The PDK used here is IHP SG13G2 with a modified .lib file: the timing, capacitance and power values were changed, while the .lef, .gds and wire RC files are unchanged. All results below are for the modified .lib, and differ from what the original PDK gives.

## config.mk

```make
export PLATFORM = ihp-sg13g2
export DESIGN_NAME = trace_capture_unit_flat
export DESIGN_NICKNAME = d
export VERILOG_FILES = /design/src/rtl/trace_capture_unit_if.sv /design/src/rtl/trace_capture_unit.sv /design/src/flat_wrapper.sv
export SDC_FILE = /design/constraint.sdc
export NUM_CORES = 2
export LEC_CHECK = 0
export ABC_AREA = 1
export BUFFER_PORTS_ARGS = -buffer_cell sg13g2_buf_2
export CORE_ASPECT_RATIO = 1.75
export CORE_UTILIZATION = 55
export CTS_CLUSTER_DIAMETER = 80
export CTS_CLUSTER_SIZE = 6
export DETAILED_ROUTE_END_ITERATION = 7
export HOLD_SLACK_MARGIN = 0.06
export LIB_FILES = /design/modified/sg13g2_stdcell_typ_1p20V_25C.lib
export PLACE_DENSITY = 0.79
export SLEW_MARGIN = 20
export SYNTH_ARGS = -nofsm -noshare
export SYNTH_HDL_FRONTEND = slang
export SYNTH_SLANG_ARGS = --single-unit
```

## constraint.sdc

```tcl
create_clock -name clk -period 3.3 [get_ports clk]
set_input_delay 0.66 -clock clk [delete_from_list [all_inputs] [get_ports clk]]
set_output_delay 0.66 -clock clk [all_outputs]
set_load 0.1 [all_outputs]
```

## src/rtl/trace_capture_unit_if.sv

```systemverilog
// trace_capture_unit_if: probe, trigger, readback and status signals of the trace buffer.
interface trace_capture_unit_if #(
   parameter int WIDTH = 32,
   parameter int CHANNELS = 4,
   parameter int DEPTH = 16
);
   localparam int CW = CHANNELS > 1 ? $clog2(CHANNELS) : 1;
   localparam int AW = $clog2(DEPTH);
   logic                      arm;
   logic                      probe_valid;
   logic [CHANNELS*WIDTH-1:0] probe_in;
   logic [CW-1:0]             trig_ch;
   logic [WIDTH-1:0]          trig_value;
   logic [AW-1:0]             rd_addr;
   logic [CW-1:0]             rd_ch;
   logic [WIDTH-1:0]          rd_data;
   logic [31:0]               rd_ts;
   logic                      armed;
   logic                      triggered;
   logic                      done;
   logic [AW:0]               count;
   modport master (output arm, probe_valid, probe_in, trig_ch, trig_value, rd_addr, rd_ch,
                   input rd_data, rd_ts, armed, triggered, done, count);
   modport slave (input arm, probe_valid, probe_in, trig_ch, trig_value, rd_addr, rd_ch,
                  output rd_data, rd_ts, armed, triggered, done, count);
endinterface

```

## src/rtl/trace_capture_unit.sv

```systemverilog
// trace_capture_unit: DEPTH-entry ring trace buffer that freezes POST_TRIG samples after a value match.
// Optional TRACE_TIMESTAMP_EN stores a free-running 32-bit cycle stamp with every sample.
module trace_capture_unit #(
   parameter int WIDTH = 32,
   parameter int CHANNELS = 4,
   parameter int DEPTH = 16,
   parameter int POST_TRIG = 8
) (
   input logic clk,
   input logic rst_n,
   trace_capture_unit_if.slave bus
);
   localparam int CW = CHANNELS > 1 ? $clog2(CHANNELS) : 1;
   localparam int AW = $clog2(DEPTH);
   localparam logic [AW:0] FULL = (AW + 1)'(DEPTH);
   typedef enum logic [1:0] {IDLE, ARMED, POST, DONE} state_t;
   state_t state, state_nxt;
   logic [AW-1:0] wr_ptr, phys;
   logic [AW:0] count, post_cnt;
   logic [CW-1:0] trig_sel, rd_sel;
   logic hit, cap;
   logic [CHANNELS*WIDTH-1:0] mem [DEPTH];
   always_comb begin
      trig_sel = int'(bus.trig_ch) < CHANNELS ? bus.trig_ch : '0;
      rd_sel = int'(bus.rd_ch) < CHANNELS ? bus.rd_ch : '0;
      cap = (state == ARMED || state == POST) && bus.probe_valid && !bus.arm;
      hit = state == ARMED && bus.probe_valid && bus.probe_in[int'(trig_sel)*WIDTH +: WIDTH] == bus.trig_value;
      phys = count == FULL ? wr_ptr + bus.rd_addr : bus.rd_addr;
      state_nxt = state;
      if (bus.arm) state_nxt = ARMED;
      else if (hit) state_nxt = POST_TRIG == 0 ? DONE : POST;
      else if (cap && state == POST && post_cnt == (AW + 1)'(1)) state_nxt = DONE;
   end
   always_ff @(posedge clk or negedge rst_n) begin
      if (!rst_n) begin
         state <= IDLE;
         wr_ptr <= '0;
         count <= '0;
         post_cnt <= '0;
      end else begin
         state <= state_nxt;
         if (bus.arm) begin
            wr_ptr <= '0;
            count <= '0;
            post_cnt <= (AW + 1)'(POST_TRIG);
         end else if (cap) begin
            wr_ptr <= wr_ptr + 1'b1;
            count <= count == FULL ? count : count + 1'b1;
            if (state == POST) post_cnt <= post_cnt - 1'b1;
         end
      end
   end
   // Sample storage carries no reset so it survives an aborted capture.
   always_ff @(posedge clk) if (cap) mem[wr_ptr] <= bus.probe_in;
   always_ff @(posedge clk or negedge rst_n) begin
      if (!rst_n) bus.rd_data <= '0;
      else bus.rd_data <= mem[phys][int'(rd_sel)*WIDTH +: WIDTH];
   end
`ifdef TRACE_TIMESTAMP_EN
   logic [31:0] ts;
   logic [31:0] ts_mem [DEPTH];
   always_ff @(posedge clk or negedge rst_n) begin
      if (!rst_n) begin
         ts <= '0;
         bus.rd_ts <= '0;
      end else begin
         ts <= ts + 1'b1;
         bus.rd_ts <= ts_mem[phys];
      end
   end
   always_ff @(posedge clk) if (cap) ts_mem[wr_ptr] <= ts;
`else
   assign bus.rd_ts = '0;
`endif
   assign bus.armed = state == ARMED;
   assign bus.triggered = state == POST || state == DONE;
   assign bus.done = state == DONE;
   assign bus.count = count;
endmodule

```

## src/flat_wrapper.sv

```systemverilog
// flat-port wrapper written by rule: the top's interface ports become plain ports
module trace_capture_unit_flat 
#(
   parameter int WIDTH = 32,
   parameter int CHANNELS = 4,
   parameter int DEPTH = 16,
   parameter int POST_TRIG = 8
)
  (clk, rst_n, bus_arm, bus_probe_valid, bus_probe_in, bus_trig_ch, bus_trig_value, bus_rd_addr, bus_rd_ch, bus_rd_data, bus_rd_ts, bus_armed, bus_triggered, bus_done, bus_count);
  trace_capture_unit_if #(.WIDTH(WIDTH), .CHANNELS(CHANNELS), .DEPTH(DEPTH)) bus_i ();
  input logic clk;
  input logic rst_n;
  input wire logic [$bits(bus_i.arm)-1:0] bus_arm;
  input wire logic [$bits(bus_i.probe_valid)-1:0] bus_probe_valid;
  input wire logic [$bits(bus_i.probe_in)-1:0] bus_probe_in;
  input wire logic [$bits(bus_i.trig_ch)-1:0] bus_trig_ch;
  input wire logic [$bits(bus_i.trig_value)-1:0] bus_trig_value;
  input wire logic [$bits(bus_i.rd_addr)-1:0] bus_rd_addr;
  input wire logic [$bits(bus_i.rd_ch)-1:0] bus_rd_ch;
  output wire logic [$bits(bus_i.rd_data)-1:0] bus_rd_data;
  output wire logic [$bits(bus_i.rd_ts)-1:0] bus_rd_ts;
  output wire logic [$bits(bus_i.armed)-1:0] bus_armed;
  output wire logic [$bits(bus_i.triggered)-1:0] bus_triggered;
  output wire logic [$bits(bus_i.done)-1:0] bus_done;
  output wire logic [$bits(bus_i.count)-1:0] bus_count;
  assign bus_i.arm = bus_arm;
  assign bus_i.probe_valid = bus_probe_valid;
  assign bus_i.probe_in = bus_probe_in;
  assign bus_i.trig_ch = bus_trig_ch;
  assign bus_i.trig_value = bus_trig_value;
  assign bus_i.rd_addr = bus_rd_addr;
  assign bus_i.rd_ch = bus_rd_ch;
  assign bus_rd_data = bus_i.rd_data;
  assign bus_rd_ts = bus_i.rd_ts;
  assign bus_armed = bus_i.armed;
  assign bus_triggered = bus_i.triggered;
  assign bus_done = bus_i.done;
  assign bus_count = bus_i.count;
  trace_capture_unit #(.WIDTH(WIDTH), .CHANNELS(CHANNELS), .DEPTH(DEPTH), .POST_TRIG(POST_TRIG)) u_core (.clk(clk), .rst_n(rst_n), .bus(bus_i));
endmodule
```

## ihp-sg13g2_excerpts/config.mk

```make
# Excerpt of ihp-sg13g2/config.mk
# A value set with ?= is a default, which the design's own settings replace.
export DONT_USE_CELLS += \
sg13g2_lgcp_1 \
sg13g2_sighold \
sg13g2_slgcp_1 \
sg13g2_dfrbp_2
export CORE_MARGIN ?= 17.5
export PLACE_DENSITY ?= 0.65
export MIN_ROUTING_LAYER    ?= Metal2
export MAX_ROUTING_LAYER    ?= Metal5
```

## ihp-sg13g2_excerpts/tech.lef

```lef
# Excerpt of ihp-sg13g2/lef/sg13g2_tech.lef
LAYER Metal2
  TYPE ROUTING ;
  DIRECTION VERTICAL ;
  PITCH 0.48 ;
  WIDTH 0.20 ;
END Metal2
LAYER Metal3
  TYPE ROUTING ;
  DIRECTION HORIZONTAL ;
  PITCH 0.42 ;
  WIDTH 0.20 ;
END Metal3
LAYER Metal4
  TYPE ROUTING ;
  DIRECTION VERTICAL ;
  PITCH 0.48 ;
  WIDTH 0.20 ;
END Metal4
LAYER Metal5
  TYPE ROUTING ;
  DIRECTION HORIZONTAL ;
  PITCH 0.42 ;
  WIDTH 0.20 ;
END Metal5
# Excerpt of ihp-sg13g2/lef/sg13g2_stdcell.lef
SITE CoreSite
  CLASS CORE ;
  SIZE 0.48 BY 3.78 ;
END CoreSite
```

## ihp-sg13g2_excerpts/setRC.tcl

```tcl
# Excerpt of ihp-sg13g2/setRC.tcl
# kohm/um and pF/um, for estimates until the routed wires are extracted.
set_layer_rc -layer Metal2 -resistance 2.53519E-03 -capacitance 1.69121E-04
set_layer_rc -layer Metal3 -resistance 1.54329E-03 -capacitance 1.82832E-04
set_layer_rc -layer Metal4 -resistance 6.31424E-04 -capacitance 1.66454E-04
set_layer_rc -layer Metal5 -resistance 6.84051E-04 -capacitance 8.57431E-05
set_wire_rc -signal -resistance 2.07259E-03 -capacitance 1.73072E-04
set_wire_rc -clock -resistance 2.48603E-03 -capacitance 1.44812E-04
```

## ihp-sg13g2_excerpts/modified/cells.lib

```liberty
/* modified .lib: these are not the original PDK's values */
/* An excerpt, not the whole library; the values are the modified ones that the flow read. It holds,
   for a selection of cell families, the type with the most total area after synthesis. It also
   covers part of the worst setup path after synthesis. Some of that path's arcs have their delay
   table, with only the index points near the path's slews and loads. Further tables are examples,
   with their first few index points only. Other cells, attributes and tables are omitted. */
/* /design/modified/sg13g2_stdcell_typ_1p20V_25C.lib (modified) */
library (sg13g2_stdcell_typ_1p20V_25C) {
  delay_model : table_lookup;
  capacitive_load_unit (1,pf);
  leakage_power_unit : "1pW";
  time_unit : "1ns";
  voltage_unit : "1V";
  input_threshold_pct_fall : 50;
  input_threshold_pct_rise : 50;
  nom_voltage : 1.2;
  output_threshold_pct_fall : 50;
  output_threshold_pct_rise : 50;
  slew_lower_threshold_pct_fall : 20;
  slew_lower_threshold_pct_rise : 20;
  slew_upper_threshold_pct_fall : 80;
  slew_upper_threshold_pct_rise : 80;
  power_lut_template (POWER_7x7ds1) {
    variable_1 : input_transition_time;
    variable_2 : total_output_net_capacitance;
  }
  lu_table_template (TIMING_DELAY_7x7ds1) {
    variable_1 : input_net_transition;
    variable_2 : total_output_net_capacitance;
  }
  power_lut_template (passive_POWER_7x1ds1) {
    variable_1 : input_transition_time;
  }
  cell (sg13g2_a21oi_1) {
    area : 9.072;
    cell_leakage_power : 231.244;
    pin (Y) {
      direction : "output";
      function : "!((A1*A2)+B1)";
      timing () {
        related_pin : "A2";
        timing_sense : negative_unate;
        timing_type : combinational;
        cell_fall (TIMING_DELAY_7x7ds1) {
          index_1 ("0.0186, 0.0966, 0.174");
          index_2 ("0.001, 0.0234");
          values ( \
            "0.0581561, 0.183863", \
            "0.0964585, 0.233525", \
            "0.121636, 0.276538" \
          );
        }
      }
      internal_power () {
        related_pin : "B1";
        rise_power (POWER_7x7ds1) {
          index_1 ("0.0186, 0.0966");
          index_2 ("0.001, 0.0234");
          values ( \
            "0.00310874, 0.003729", \
            "0.00302634, 0.00338401" \
          );
        }
      }
    }
    pin (A1) {
      direction : "input";
      capacitance : 0.00301392;
    }
    pin (A2) {
      direction : "input";
      capacitance : 0.00304949;
    }
    pin (B1) {
      direction : "input";
      capacitance : 0.00287829;
    }
  }
  cell (sg13g2_and2_1) {
    area : 9.072;
    cell_leakage_power : 184.397;
    pin (X) {
      direction : "output";
      function : "(A*B)";
      timing () {
        related_pin : "A";
        timing_sense : positive_unate;
        timing_type : combinational;
        cell_rise (TIMING_DELAY_7x7ds1) {
          index_1 ("0.0186, 0.0966");
          index_2 ("0.001, 0.0234, 0.039");
          values ( \
            "0.0735902, 0.149941, 0.198451", \
            "0.109321, 0.186752, 0.235178" \
          );
        }
      }
    }
    pin (A) {
      direction : "input";
      capacitance : 0.00200862;
    }
    pin (B) {
      direction : "input";
      capacitance : 0.00200353;
    }
  }
  cell (sg13g2_buf_8) {
    area : 23.5872;
    cell_leakage_power : 1039.04;
    pin (X) {
      direction : "output";
      function : "A";
      timing () {
        related_pin : "A";
        timing_sense : positive_unate;
        timing_type : combinational;
        cell_rise (TIMING_DELAY_7x7ds1) {
          index_1 ("0.0186, 0.0966");
          index_2 ("0.001, 0.1872");
          values ( \
            "0.0960971, 0.221383", \
            "0.161127, 0.288435" \
          );
        }
      }
    }
    pin (A) {
      direction : "input";
      capacitance : 0.0077092;
    }
  }
  cell (sg13g2_dfrbpq_1) {
    area : 48.9888;
    cell_leakage_power : 1215.03;
    pin (Q) {
      direction : "output";
      function : "IQ";
      timing () {
        related_pin : "CLK";
        timing_sense : non_unate;
        timing_type : rising_edge;
        cell_fall (TIMING_DELAY_7x7ds1) {
          index_1 ("0.0186, 0.0966");
          index_2 ("0.0648, 0.108");
          values ( \
            "0.336962, 0.444027", \
            "0.379345, 0.486241" \
          );
        }
      }
    }
    pin (CLK) {
      direction : "input";
      capacitance : 0.00299125;
      internal_power () {
        rise_power (passive_POWER_7x1ds1) {
          index_1 ("0.0186, 0.0966");
          values ( \
            "0.0129248, 0.0124728" \
          );
        }
      }
    }
    pin (D) {
      direction : "input";
      capacitance : 0.00153319;
    }
    pin (RESET_B) {
      direction : "input";
      capacitance : 0.00549359;
    }
    ff (IQ,IQN) {
      clear : "RESET_B'";
      clocked_on : "CLK";
      next_state : "D";
    }
  }
  cell (sg13g2_inv_1) {
    area : 5.4432;
    cell_leakage_power : 93.2447;
    pin (Y) {
      direction : "output";
      function : "!(A)";
    }
    pin (A) {
      direction : "input";
      capacitance : 0.00312552;
    }
  }
  cell (sg13g2_inv_2) {
    area : 7.2576;
    pin (Y) {
      direction : "output";
      function : "!(A)";
      timing () {
        related_pin : "A";
        timing_sense : negative_unate;
        timing_type : combinational;
        cell_fall (TIMING_DELAY_7x7ds1) {
          index_1 ("0.0186, 0.0966, 0.174, 0.3294");
          index_2 ("0.001, 0.0468");
          values ( \
            "0.0263003, 0.108934", \
            "0.0520115, 0.178218", \
            "0.0653025, 0.229809", \
            "0.0819779, 0.306852" \
          );
        }
      }
    }
    pin (A) {
      direction : "input";
      capacitance : 0.00618562;
    }
  }
  cell (sg13g2_nand2_1) {
    area : 7.2576;
    cell_leakage_power : 104.807;
    pin (Y) {
      direction : "output";
      function : "!(A*B)";
      timing () {
        related_pin : "A";
        timing_sense : negative_unate;
        timing_type : combinational;
        cell_fall (TIMING_DELAY_7x7ds1) {
          index_1 ("0.174, 0.3294, 0.6408");
          index_2 ("0.001, 0.0234");
          values ( \
            "0.109183, 0.333989", \
            "0.138334, 0.426877", \
            "0.179675, 0.563943" \
          );
        }
      }
    }
    pin (A) {
      direction : "input";
      capacitance : 0.00268391;
    }
    pin (B) {
      direction : "input";
      capacitance : 0.00276965;
    }
  }
  cell (sg13g2_nor2_1) {
    area : 7.2576;
    cell_leakage_power : 111.117;
    pin (Y) {
      direction : "output";
      function : "!(A+B)";
      internal_power () {
        related_pin : "B";
        rise_power (POWER_7x7ds1) {
          index_1 ("0.0186, 0.0966, 0.174");
          index_2 ("0.001, 0.0234, 0.039");
          values ( \
            "0.00246908, 0.0029309, 0.00293367", \
            "0.00237688, 0.00265092, 0.00269018", \
            "0.0025472, 0.00262647, 0.00264752" \
          );
        }
      }
    }
    pin (A) {
      direction : "input";
      capacitance : 0.00307109;
    }
    pin (B) {
      direction : "input";
      capacitance : 0.00294825;
    }
  }
  cell (sg13g2_nor2_2) {
    area : 10.8864;
    pin (Y) {
      direction : "output";
      function : "!(A+B)";
      timing () {
        related_pin : "A";
        timing_sense : negative_unate;
        timing_type : combinational;
        cell_fall (TIMING_DELAY_7x7ds1) {
          index_1 ("0.0186, 0.0966");
          index_2 ("0.001, 0.0234");
          values ( \
            "0.0210439, 0.045227", \
            "0.043512, 0.0818497" \
          );
        }
      }
    }
    pin (A) {
      direction : "input";
      capacitance : 0.00586135;
    }
    pin (B) {
      direction : "input";
      capacitance : 0.00566036;
    }
  }
  cell (sg13g2_o21ai_1) {
    area : 9.072;
    cell_leakage_power : 151.968;
    pin (Y) {
      direction : "output";
      function : "!((A1+A2)*B1)";
      timing () {
        related_pin : "A1";
        timing_sense : negative_unate;
        timing_type : combinational;
        cell_rise (TIMING_DELAY_7x7ds1) {
          index_1 ("0.0186, 0.0966, 0.174");
          index_2 ("0.001, 0.0234");
          values ( \
            "0.0942465, 0.315314", \
            "0.134441, 0.361005", \
            "0.160576, 0.400109" \
          );
        }
      }
    }
    pin (A1) {
      direction : "input";
      capacitance : 0.00313554;
    }
    pin (A2) {
      direction : "input";
      capacitance : 0.00310676;
    }
    pin (B1) {
      direction : "input";
      capacitance : 0.00298496;
    }
  }
  cell (sg13g2_tiehi) {
    area : 7.2576;
    cell_leakage_power : 68.518;
    pin (L_HI) {
      direction : "output";
      function : "1";
    }
  }
  cell (sg13g2_xnor2_1) {
    area : 14.5152;
    cell_leakage_power : 249.302;
    pin (Y) {
      direction : "output";
      function : "!(A^B)";
      timing () {
        related_pin : "A";
        timing_sense : non_unate;
        timing_type : combinational;
        cell_rise (TIMING_DELAY_7x7ds1) {
          index_1 ("0.0186, 0.0966");
          index_2 ("0.001, 0.0234, 0.039");
          values ( \
            "0.0941053, 0.322498, 0.47808", \
            "0.141752, 0.378149, 0.534361" \
          );
        }
      }
    }
    pin (A) {
      direction : "input";
      capacitance : 0.00416012;
    }
    pin (B) {
      direction : "input";
      capacitance : 0.00376535;
    }
  }
}
```

(results with the modified .lib)
=== Word level (Yosys, flattened, before mapping) ===
Memory sizes are Yosys's and may differ from the RTL's.
Index checks and enable logic that the tools add are counted.

* Flip-flop bits (word level): 48
* Bits in writable memories: 2048
* Bits of input ports: 172
* Output and inout port bits: 72
* Logic and storage cells: 47
* Memories kept: 1

{| class="wikitable"
|+ Memories
! name !! depth !! bits a word !! rd ports !! clocked after memory_dff !! write ports !! line !! source
|-
| u_core.mem || 16 || 128 || 1 || 0 || 1 || trace_capture_unit.sv:22 || <nowiki>logic [CHANNELS*WIDTH-1:0] mem [DEPTH];</nowiki>
|}

* Add/subtract/negate cells: 4
* Eq/ne operators: 7
* Shift operators: 2
* Multiplexer cells: 14
* Reductions and logical operators: 14

{| class="wikitable"
|+ Operators with widths
! kind !! count
|-
| $shiftx 128x8->32 || 2
|-
| $eq 32x32->1 || 1
|-
| $mux 5 || 6
|-
| $mux 4 || 3
|-
| $logic_and 1x1->1 || 6
|-
| $mux 2 || 3
|-
| $add 5x1->5 const B || 1
|-
| $eq 5x1->1 const B || 1
|-
| $eq 5x5->1 const B || 1
|-
| $sub 5x1->5 const B || 1
|-
| $add 4x1->4 const B || 1
|-
| $add 4x4->4 || 1
|-
| $eq 2x2->1 const B || 2
|-
| $reduce_and 2->1 || 2
|-
| $reduce_bool 2->1 || 2
|-
| $reduce_bool 3->1 || 1
|-
| $eq 2x1->1 const B || 1
|-
| $logic_or 1x1->1 || 2
|-
| $mux 1 || 2
|-
| $ne 2x2->1 const B || 1
|-
| $logic_not 1->1 || 1
|}

=== Logic depth before layout (Yosys ltp) ===
* Depth after elaboration: 9
* Depth in mapped cells: 24
* Depth with buffers taken out: 20

=== Worst setup path after synthesis ===
No wires, ideal clock.

* Path type: register -> register
* Start: reg u_core.state[1]
* End: mem u_core.mem[4][11] (netlist name)
* Setup time: 0.159 ns
* Arrival time: 2.553 ns
* Data required time: 3.141 ns
* Setup slack: 0.588 ns
* Stages on the path, launching flop included: 16
* Buffers on the path: 5
* Clock period less this slack: 2.712 ns
* Cells stage by stage: dfrbpq_1 -> buf_8 -> nor2_2 -> nand2_1 -> inv_1 -> nor2_2 -> buf_8 -> nor2_2 -> inv_2 -> nor3_1 -> inv_2 -> nor2_1 -> buf_8 -> buf_16 -> buf_8 -> a21oi_1

* Cells in the longest elaborated chain, start to end: 6
* Elaborated cells between the ends (all ways): 7
* Those cells by class: 2 x eq/ne; 2 x mux; 3 x reduce/logical

{| class="wikitable"
|+ RTL lines
! item !! line !! source
|-
| start: declaration || trace_capture_unit.sv:17 || <nowiki>state_t state, state_nxt;</nowiki>
|-
| start signal: assignment || trace_capture_unit.sv:41 || <nowiki>state <= state_nxt;</nowiki>
|-
| $eq 2x1->1 || -- ||
|-
| via bus_armed || flat_wrapper.sv:22 || <nowiki>output wire logic [$bits(bus_i.armed)-1:0] bus_armed;</nowiki>
|-
| $logic_or 1x1->1 || trace_capture_unit.sv:26 || <nowiki>cap = (state == ARMED || state == POST) && bus.probe_valid && !bus.arm;</nowiki>
|-
| $logic_and 1x1->1 (2 in a row) || trace_capture_unit.sv:26 ||
|-
| $mux 1 || trace_capture_unit.sv:54 || <nowiki>always_ff @(posedge clk) if (cap) mem[wr_ptr] <= bus.probe_in;</nowiki>
|-
| $mux 1 (implied by the code) || trace_capture_unit.sv:54 ||
|-
| end: declaration || trace_capture_unit.sv:22 ||
|}

The timed path passes the listed nets, and every way through them passes these cells.

=== Worst setup path in the final report ===
* Start: reg u_core.wr_ptr[0]
* End: reg, netlist name u_core.bus.rd_data[15]

* Cells in the longest elaborated chain, start to end: 4

{| class="wikitable"
|+ RTL lines
! item !! line !! source
|-
| start: declaration || trace_capture_unit.sv:18 || <nowiki>logic [AW-1:0] wr_ptr, phys;</nowiki>
|-
| start signal: assignment || trace_capture_unit.sv:47 || <nowiki>wr_ptr <= wr_ptr + 1'b1;</nowiki>
|-
| $add 4x4->4 || trace_capture_unit.sv:28 || <nowiki>phys = count == FULL ? wr_ptr + bus.rd_addr : bus.rd_addr;</nowiki>
|-
| $mux 4 || trace_capture_unit.sv:28 ||
|-
| $mem_v2 16x128 || -- ||
|-
| $shiftx 128x8->32 || trace_capture_unit.sv:57 || <nowiki>else bus.rd_data <= mem[phys][int'(rd_sel)*WIDTH +: WIDTH];</nowiki>
|}

Every way passes these cells.
A chain may end at the register's enable or synchronous reset.

=== Use of the excerpt's cells after synthesis ===
{| class="wikitable"
|+ Instances and area
! cell type !! count !! total area (µm²)
|-
| dfrbpq_1 || 2096 || 102680.5
|-
| nor2_1 || 3395 || 24639.6
|-
| a21oi_1 || 2349 || 21310.1
|-
| buf_8 || 523 || 12336.1
|-
| nor2_2 || 130 || 1415.2
|-
| inv_1 || 252 || 1371.7
|-
| o21ai_1 || 30 || 272.2
|-
| nand2_1 || 34 || 246.8
|-
| and2_1 || 18 || 163.3
|-
| xnor2_1 || 10 || 145.2
|-
| inv_2 || 16 || 116.1
|-
| tiehi || 1 || 7.3
|-
| types not in the excerpt (19) || 3356 || 42837.8
|-
| total || 12210 || 207541.7
|}

=== Worst setup path after synthesis, arc by arc ===
No wires, ideal clock.

* Path type: register -> register
* Clock arrival at the launching flip-flop: 0.0000 ns

{| class="wikitable"
|+ Arcs
! cell type !! timing arc !! edge in and out !! input slew (ns) !! fanout !! load capacitance (pF) !! cell delay (ns) !! arrival at the output (ns)
|-
| dfrbpq_1 || CLK to Q || rise to fall || 0.0000 || 2 || 0.1076 || 0.4329 || 0.4329
|-
| buf_8 || A to X || fall to fall || 0.3696 || 4 || 0.0140 || 0.2962 || 0.7291
|-
| nor2_2 || A to Y || fall to rise || 0.0631 || 2 || 0.1027 || 0.3152 || 1.0444
|-
| nand2_1 || A to Y || rise to fall || 0.3860 || 2 || 0.0061 || 0.2158 || 1.2601
|-
| inv_1 || A to Y || fall to rise || 0.1719 || 1 || 0.0058 || 0.1110 || 1.3712
|-
| nor2_2 || A to Y || rise to fall || 0.0897 || 1 || 0.0076 || 0.0524 || 1.4236
|-
| buf_8 || A to X || fall to fall || 0.0326 || 9 || 0.0286 || 0.1366 || 1.5602
|-
| nor2_2 || B to Y || fall to rise || 0.0459 || 1 || 0.0063 || 0.0494 || 1.6096
|-
| inv_2 || A to Y || rise to fall || 0.0434 || 4 || 0.0141 || 0.0620 || 1.6716
|-
| nor3_1 || C to Y || fall to rise || 0.0478 || 1 || 0.0063 || 0.0999 || 1.7714
|-
| inv_2 || A to Y || rise to fall || 0.1075 || 4 || 0.0141 || 0.0916 || 1.8630
|-
| nor2_1 || B to Y || fall to rise || 0.0646 || 1 || 0.0078 || 0.0815 || 1.9446
|-
| buf_8 || A to X || rise to rise || 0.0796 || 4 || 0.0624 || 0.1888 || 2.1334
|-
| buf_16 || A to X || rise to rise || 0.0796 || 7 || 0.1014 || 0.1815 || 2.3150
|-
| buf_8 || A to X || rise to rise || 0.0709 || 10 || 0.0310 || 0.1600 || 2.4750
|-
| a21oi_1 || A2 to Y || rise to fall || 0.0535 || 1 || 0.0015 || 0.0785 || 2.5535
|}

* Arrival time: 2.5535 ns
* Data required time: 3.1413 ns
* Setup slack: 0.5879 ns

(results with the modified .lib)
==> run_results.csv <==
group,metric,value,unit
detailed_routing,wl_metal4,49100,microns
clocking,root_buffer,"buf_16",
timing,slew_headroom,0.453,
floorplan,die_h,848,microns
floorplan,die_x,499,microns
worst_setup_path,cp_top_family,"simple AND/OR/NAND/NOR gates",
floorplan,io_pins,244,
timing,drv_fanout,0,
timing,skew,24.7,ps
worst_setup_path,crit_path_max_incr_delay,330,ps
detailed_routing,wl,508000,microns
pwr,peakVddDrop,18.2,mV
worst_hold_path,worst_hold_path_type,"in2reg",
synthesis,synth_area_leaders,"dfrbpq_1 (49%), nor2_1 (12%), a21oi_1 (10%)",
global_routing,antenna_found_initial,16,
pwr,p_sw_frac,0.142,
detailed_routing,wl_metal3,206000,microns
detailed_routing,drc,0,
detailed_routing,viasPerCell,6.15,
cells_and_area,postLayoutCoreUtil,0.650,
pwr,fin_total_pwr,0.0926,W
synthesis,avgSynthCellArea,17.0,sq um
worst_setup_path,crit_fanout,8,
synthesis,yosysTopAreaCellShare,0.495,
detailed_routing,top_layer,"Metal5",
clocking,cts-htree-levels,6,
pwr,p_sw,0.0131,W
synthesis,ys_types,31,
placement,dp_hpwl,391000,microns
cells_and_area,fin_cells,16000,
clocking,cts_sinks,2096,
worst_setup_path,crit_chain,"nand2_2, nor3_2, nor2_2, nor2_2, nor3_2, nor2_2, buf_8, buf_8, buf_8, buf_1, buf_2, nor2b_1, nor3_1, nor3_1, nor3_1, nor3_1, nor3_2, nor2_2",
synthesis,ys_seq_area_frac,0.495,
cells_and_area,layout.nets,16200,
clocking,cts-buffers-inserted,424,
floorplan,dieArea,0.423,sq mm
worst_setup_path,cp-end-kind,"register",
synthesis,ys_seq_elements,2096,
pwr,p_per_area,380,mW/mm^2
timing,finalSetupViolCount,0,
global_routing,grt_max_degree,9,
pwr,cellLeakagePower,13800,nW
pwr,combPwrFrac,0.071,
global_routing,grt_overflow,0,
floorplan,tapCellCount,0,
detailed_routing,ant_nets,0,
global_routing,grt_pass1_vias,91900,
timing,rsz0062_at_grt,"yes",
cells_and_area,drive_gt1_frac,0.133,
pwr,pwr-share-seq,0.476,
detailed_routing,wire_per_inst,31.7,microns
synthesis,netlist_instances,12200,
clocking,cts_tree,"done",
worst_setup_path,worstPathArrival,3800,ps
worst_setup_path,slowest_stage,"buf_2",
run,maxCapViolations,0,
detailed_routing,drt_iter0_drc,7954,
global_routing,gr-usage-all-layers,0.150,
floorplan,core,0.375,sq mm
detailed_routing,first_pass_iters,7,
pwr,intPower,0.0795,W
timing,final_hold_viol_count,0,
floorplan,initial_core_util,0.553,
synthesis,yosysTopAreaCell,"dfrbpq_1",
placement,portBuffers,211,
detailed_routing,metal2_length,252000,microns
synthesis,ys_warn_count,1,
placement,finalWeightedCongestion,0.563,
timing,hold_ws,312,ps
clocking,worstSkewPairLatency,820,ps
timing,max_freq,322,MHz
timing,tightest_slew,1370,ps
global_routing,grt_pass1_wl,734000,microns
status,status,"finished clean",
pwr,p_clk_frac,0.453,
worst_setup_path,worstSetupStartpointType,"register",
worst_setup_path,critPathKind,"reg2reg",
timing,slew_violations,0,
placement,dp.cells,15500,
timing,layout_min_cycle_time,3100,ps
detailed_routing,vias,98600,
worst_setup_path,path_buf_inv,5,
floorplan,rows,214,
placement,dp_slack,-1170,ps
synthesis,netlist_area,0.208,sq mm
timing,worst_slack,198,ps
worst_setup_path,required,3990,ps
clocking,cts_buffer_depth,4,
clocking,path_clk_slew,40,ps
cells_and_area,area_growth,17.5,%
timing,finalCritPeriodShare,0.940,
==> power by group through the flow <==
stage / clock network (W) / logic (W) / registers, W
floorplan: 0 / 0.00511 / 0.0444
CTS: 0.0418 / 0.00644 / 0.0441
detailed placement: 0 / 0.00634 / 0.0446
finish: 0.0420 / 0.00659 / 0.0441
global route: 0.0427 / 0.00711 / 0.0442
global placement: 0 / 0.00619 / 0.0445
==> layout make-up <==
type                       instances  area, sq um
clock inverter                     5         36.3
inverter                         272         1550
antenna                            5         27.2
multi-input combinational       8699        76000
timing repair buffer            2406        27700
clock buffer                     457        20700
tie                             2080        15100
fill                           17900       131000
sequential                      2096       103000
==> through the flow <==
step / setup TNS, ps / area [sq um]
after floorplan: 0 / 223000
after global placement: -6460 / 223000
after detailed placement: -105620 / 223000
after CTS: 0 / 244000
after global routing: -11.3 / 244000
final: 0 / 244000
==> sequential cells by signal (all words and copies together) (netlist names) <==
name                cells
u_core.state            2
u_core.mem           2048
u_core.wr_ptr           4
u_core.bus.count        5
u_core.bus.rd_data     32
u_core.post_cnt         5
==> final timing paths <==
path | startpoint | to | slack, ps | depth (start not counted)
min in group asynchronous | rst_n | u_core.bus.rd_data[24] | 390 | 1
max in group asynchronous | rst_n | u_core.bus.rd_data[10] | 1200 | 3
setup / recovery | u_core.wr_ptr[0] | u_core.bus.rd_data[15] | 200 | 18
hold reg to reg | u_core.mem[12][1] | u_core.mem[12][1] | 330 | 2
hold / removal | bus_probe_in[26] | u_core.mem[3][26] | 310 | 3
setup reg to reg | u_core.wr_ptr[0] | u_core.bus.rd_data[15] | 200 | 18
==> synthesized netlist by cell type, drive strengths merged <==
cell	number
inv	272
nand3	7
buf	1141
tielo	1
nand2	37
nand2b	1
a21oi	2387
nor2	3525
and2	18
nor4	5
xnor2	10
nor3	1600
o21ai	30
dfrbpq	2096
a22oi	6
xor2	6
a221oi	2
nor2b	1065
tiehi	1
==> cell usage in the layout (no fill, tap or decap), types with 363 or more instances in the layout <==
cell type / instances
buf_1: 1322
nor3_1: 1237
nor2_1: 3393
a21oi_1: 2349
buf_2: 567
tiehi: 2048
buf_8: 467
nor2b_1: 1029
nor3_2: 363
dfrbpq_1: 2096
buf_16: 497
==> worst reg2reg max path, delay by kind of cell (launching register included) <==
kind / cells / stage delay, ps
buffers and inverters: 5 / 1300
flip-flops: 1 / 270
AND/OR/NAND/NOR: 13 / 1410
==> cells by family after synthesis <==
kind of cell	share of synthesized area
compound gates	0.107
flops	0.495
buf+inv	0.139
simple gates	0.258
other cells	0.0000699
xor+xnor	0.00112
==> repair_timing <==
action,4_1_cts,5_1_grt
gates resized for setup,15,29
setup buffers,2,2
pin swaps,1,1
hold buffers,3,1
endpoints found under the setup margin,108,54
endpoints found under the hold margin,4,2
==> routing by layer <==
layer | vias to the layer above | track usage
Metal1 | 47400 | -
Metal3 | 5044 | 0.219
Metal5 | - | 0.000248
Metal4 | 102 | 0.0215
Metal2 | 46000 | 0.377
(Power assumes the default switching activity.)
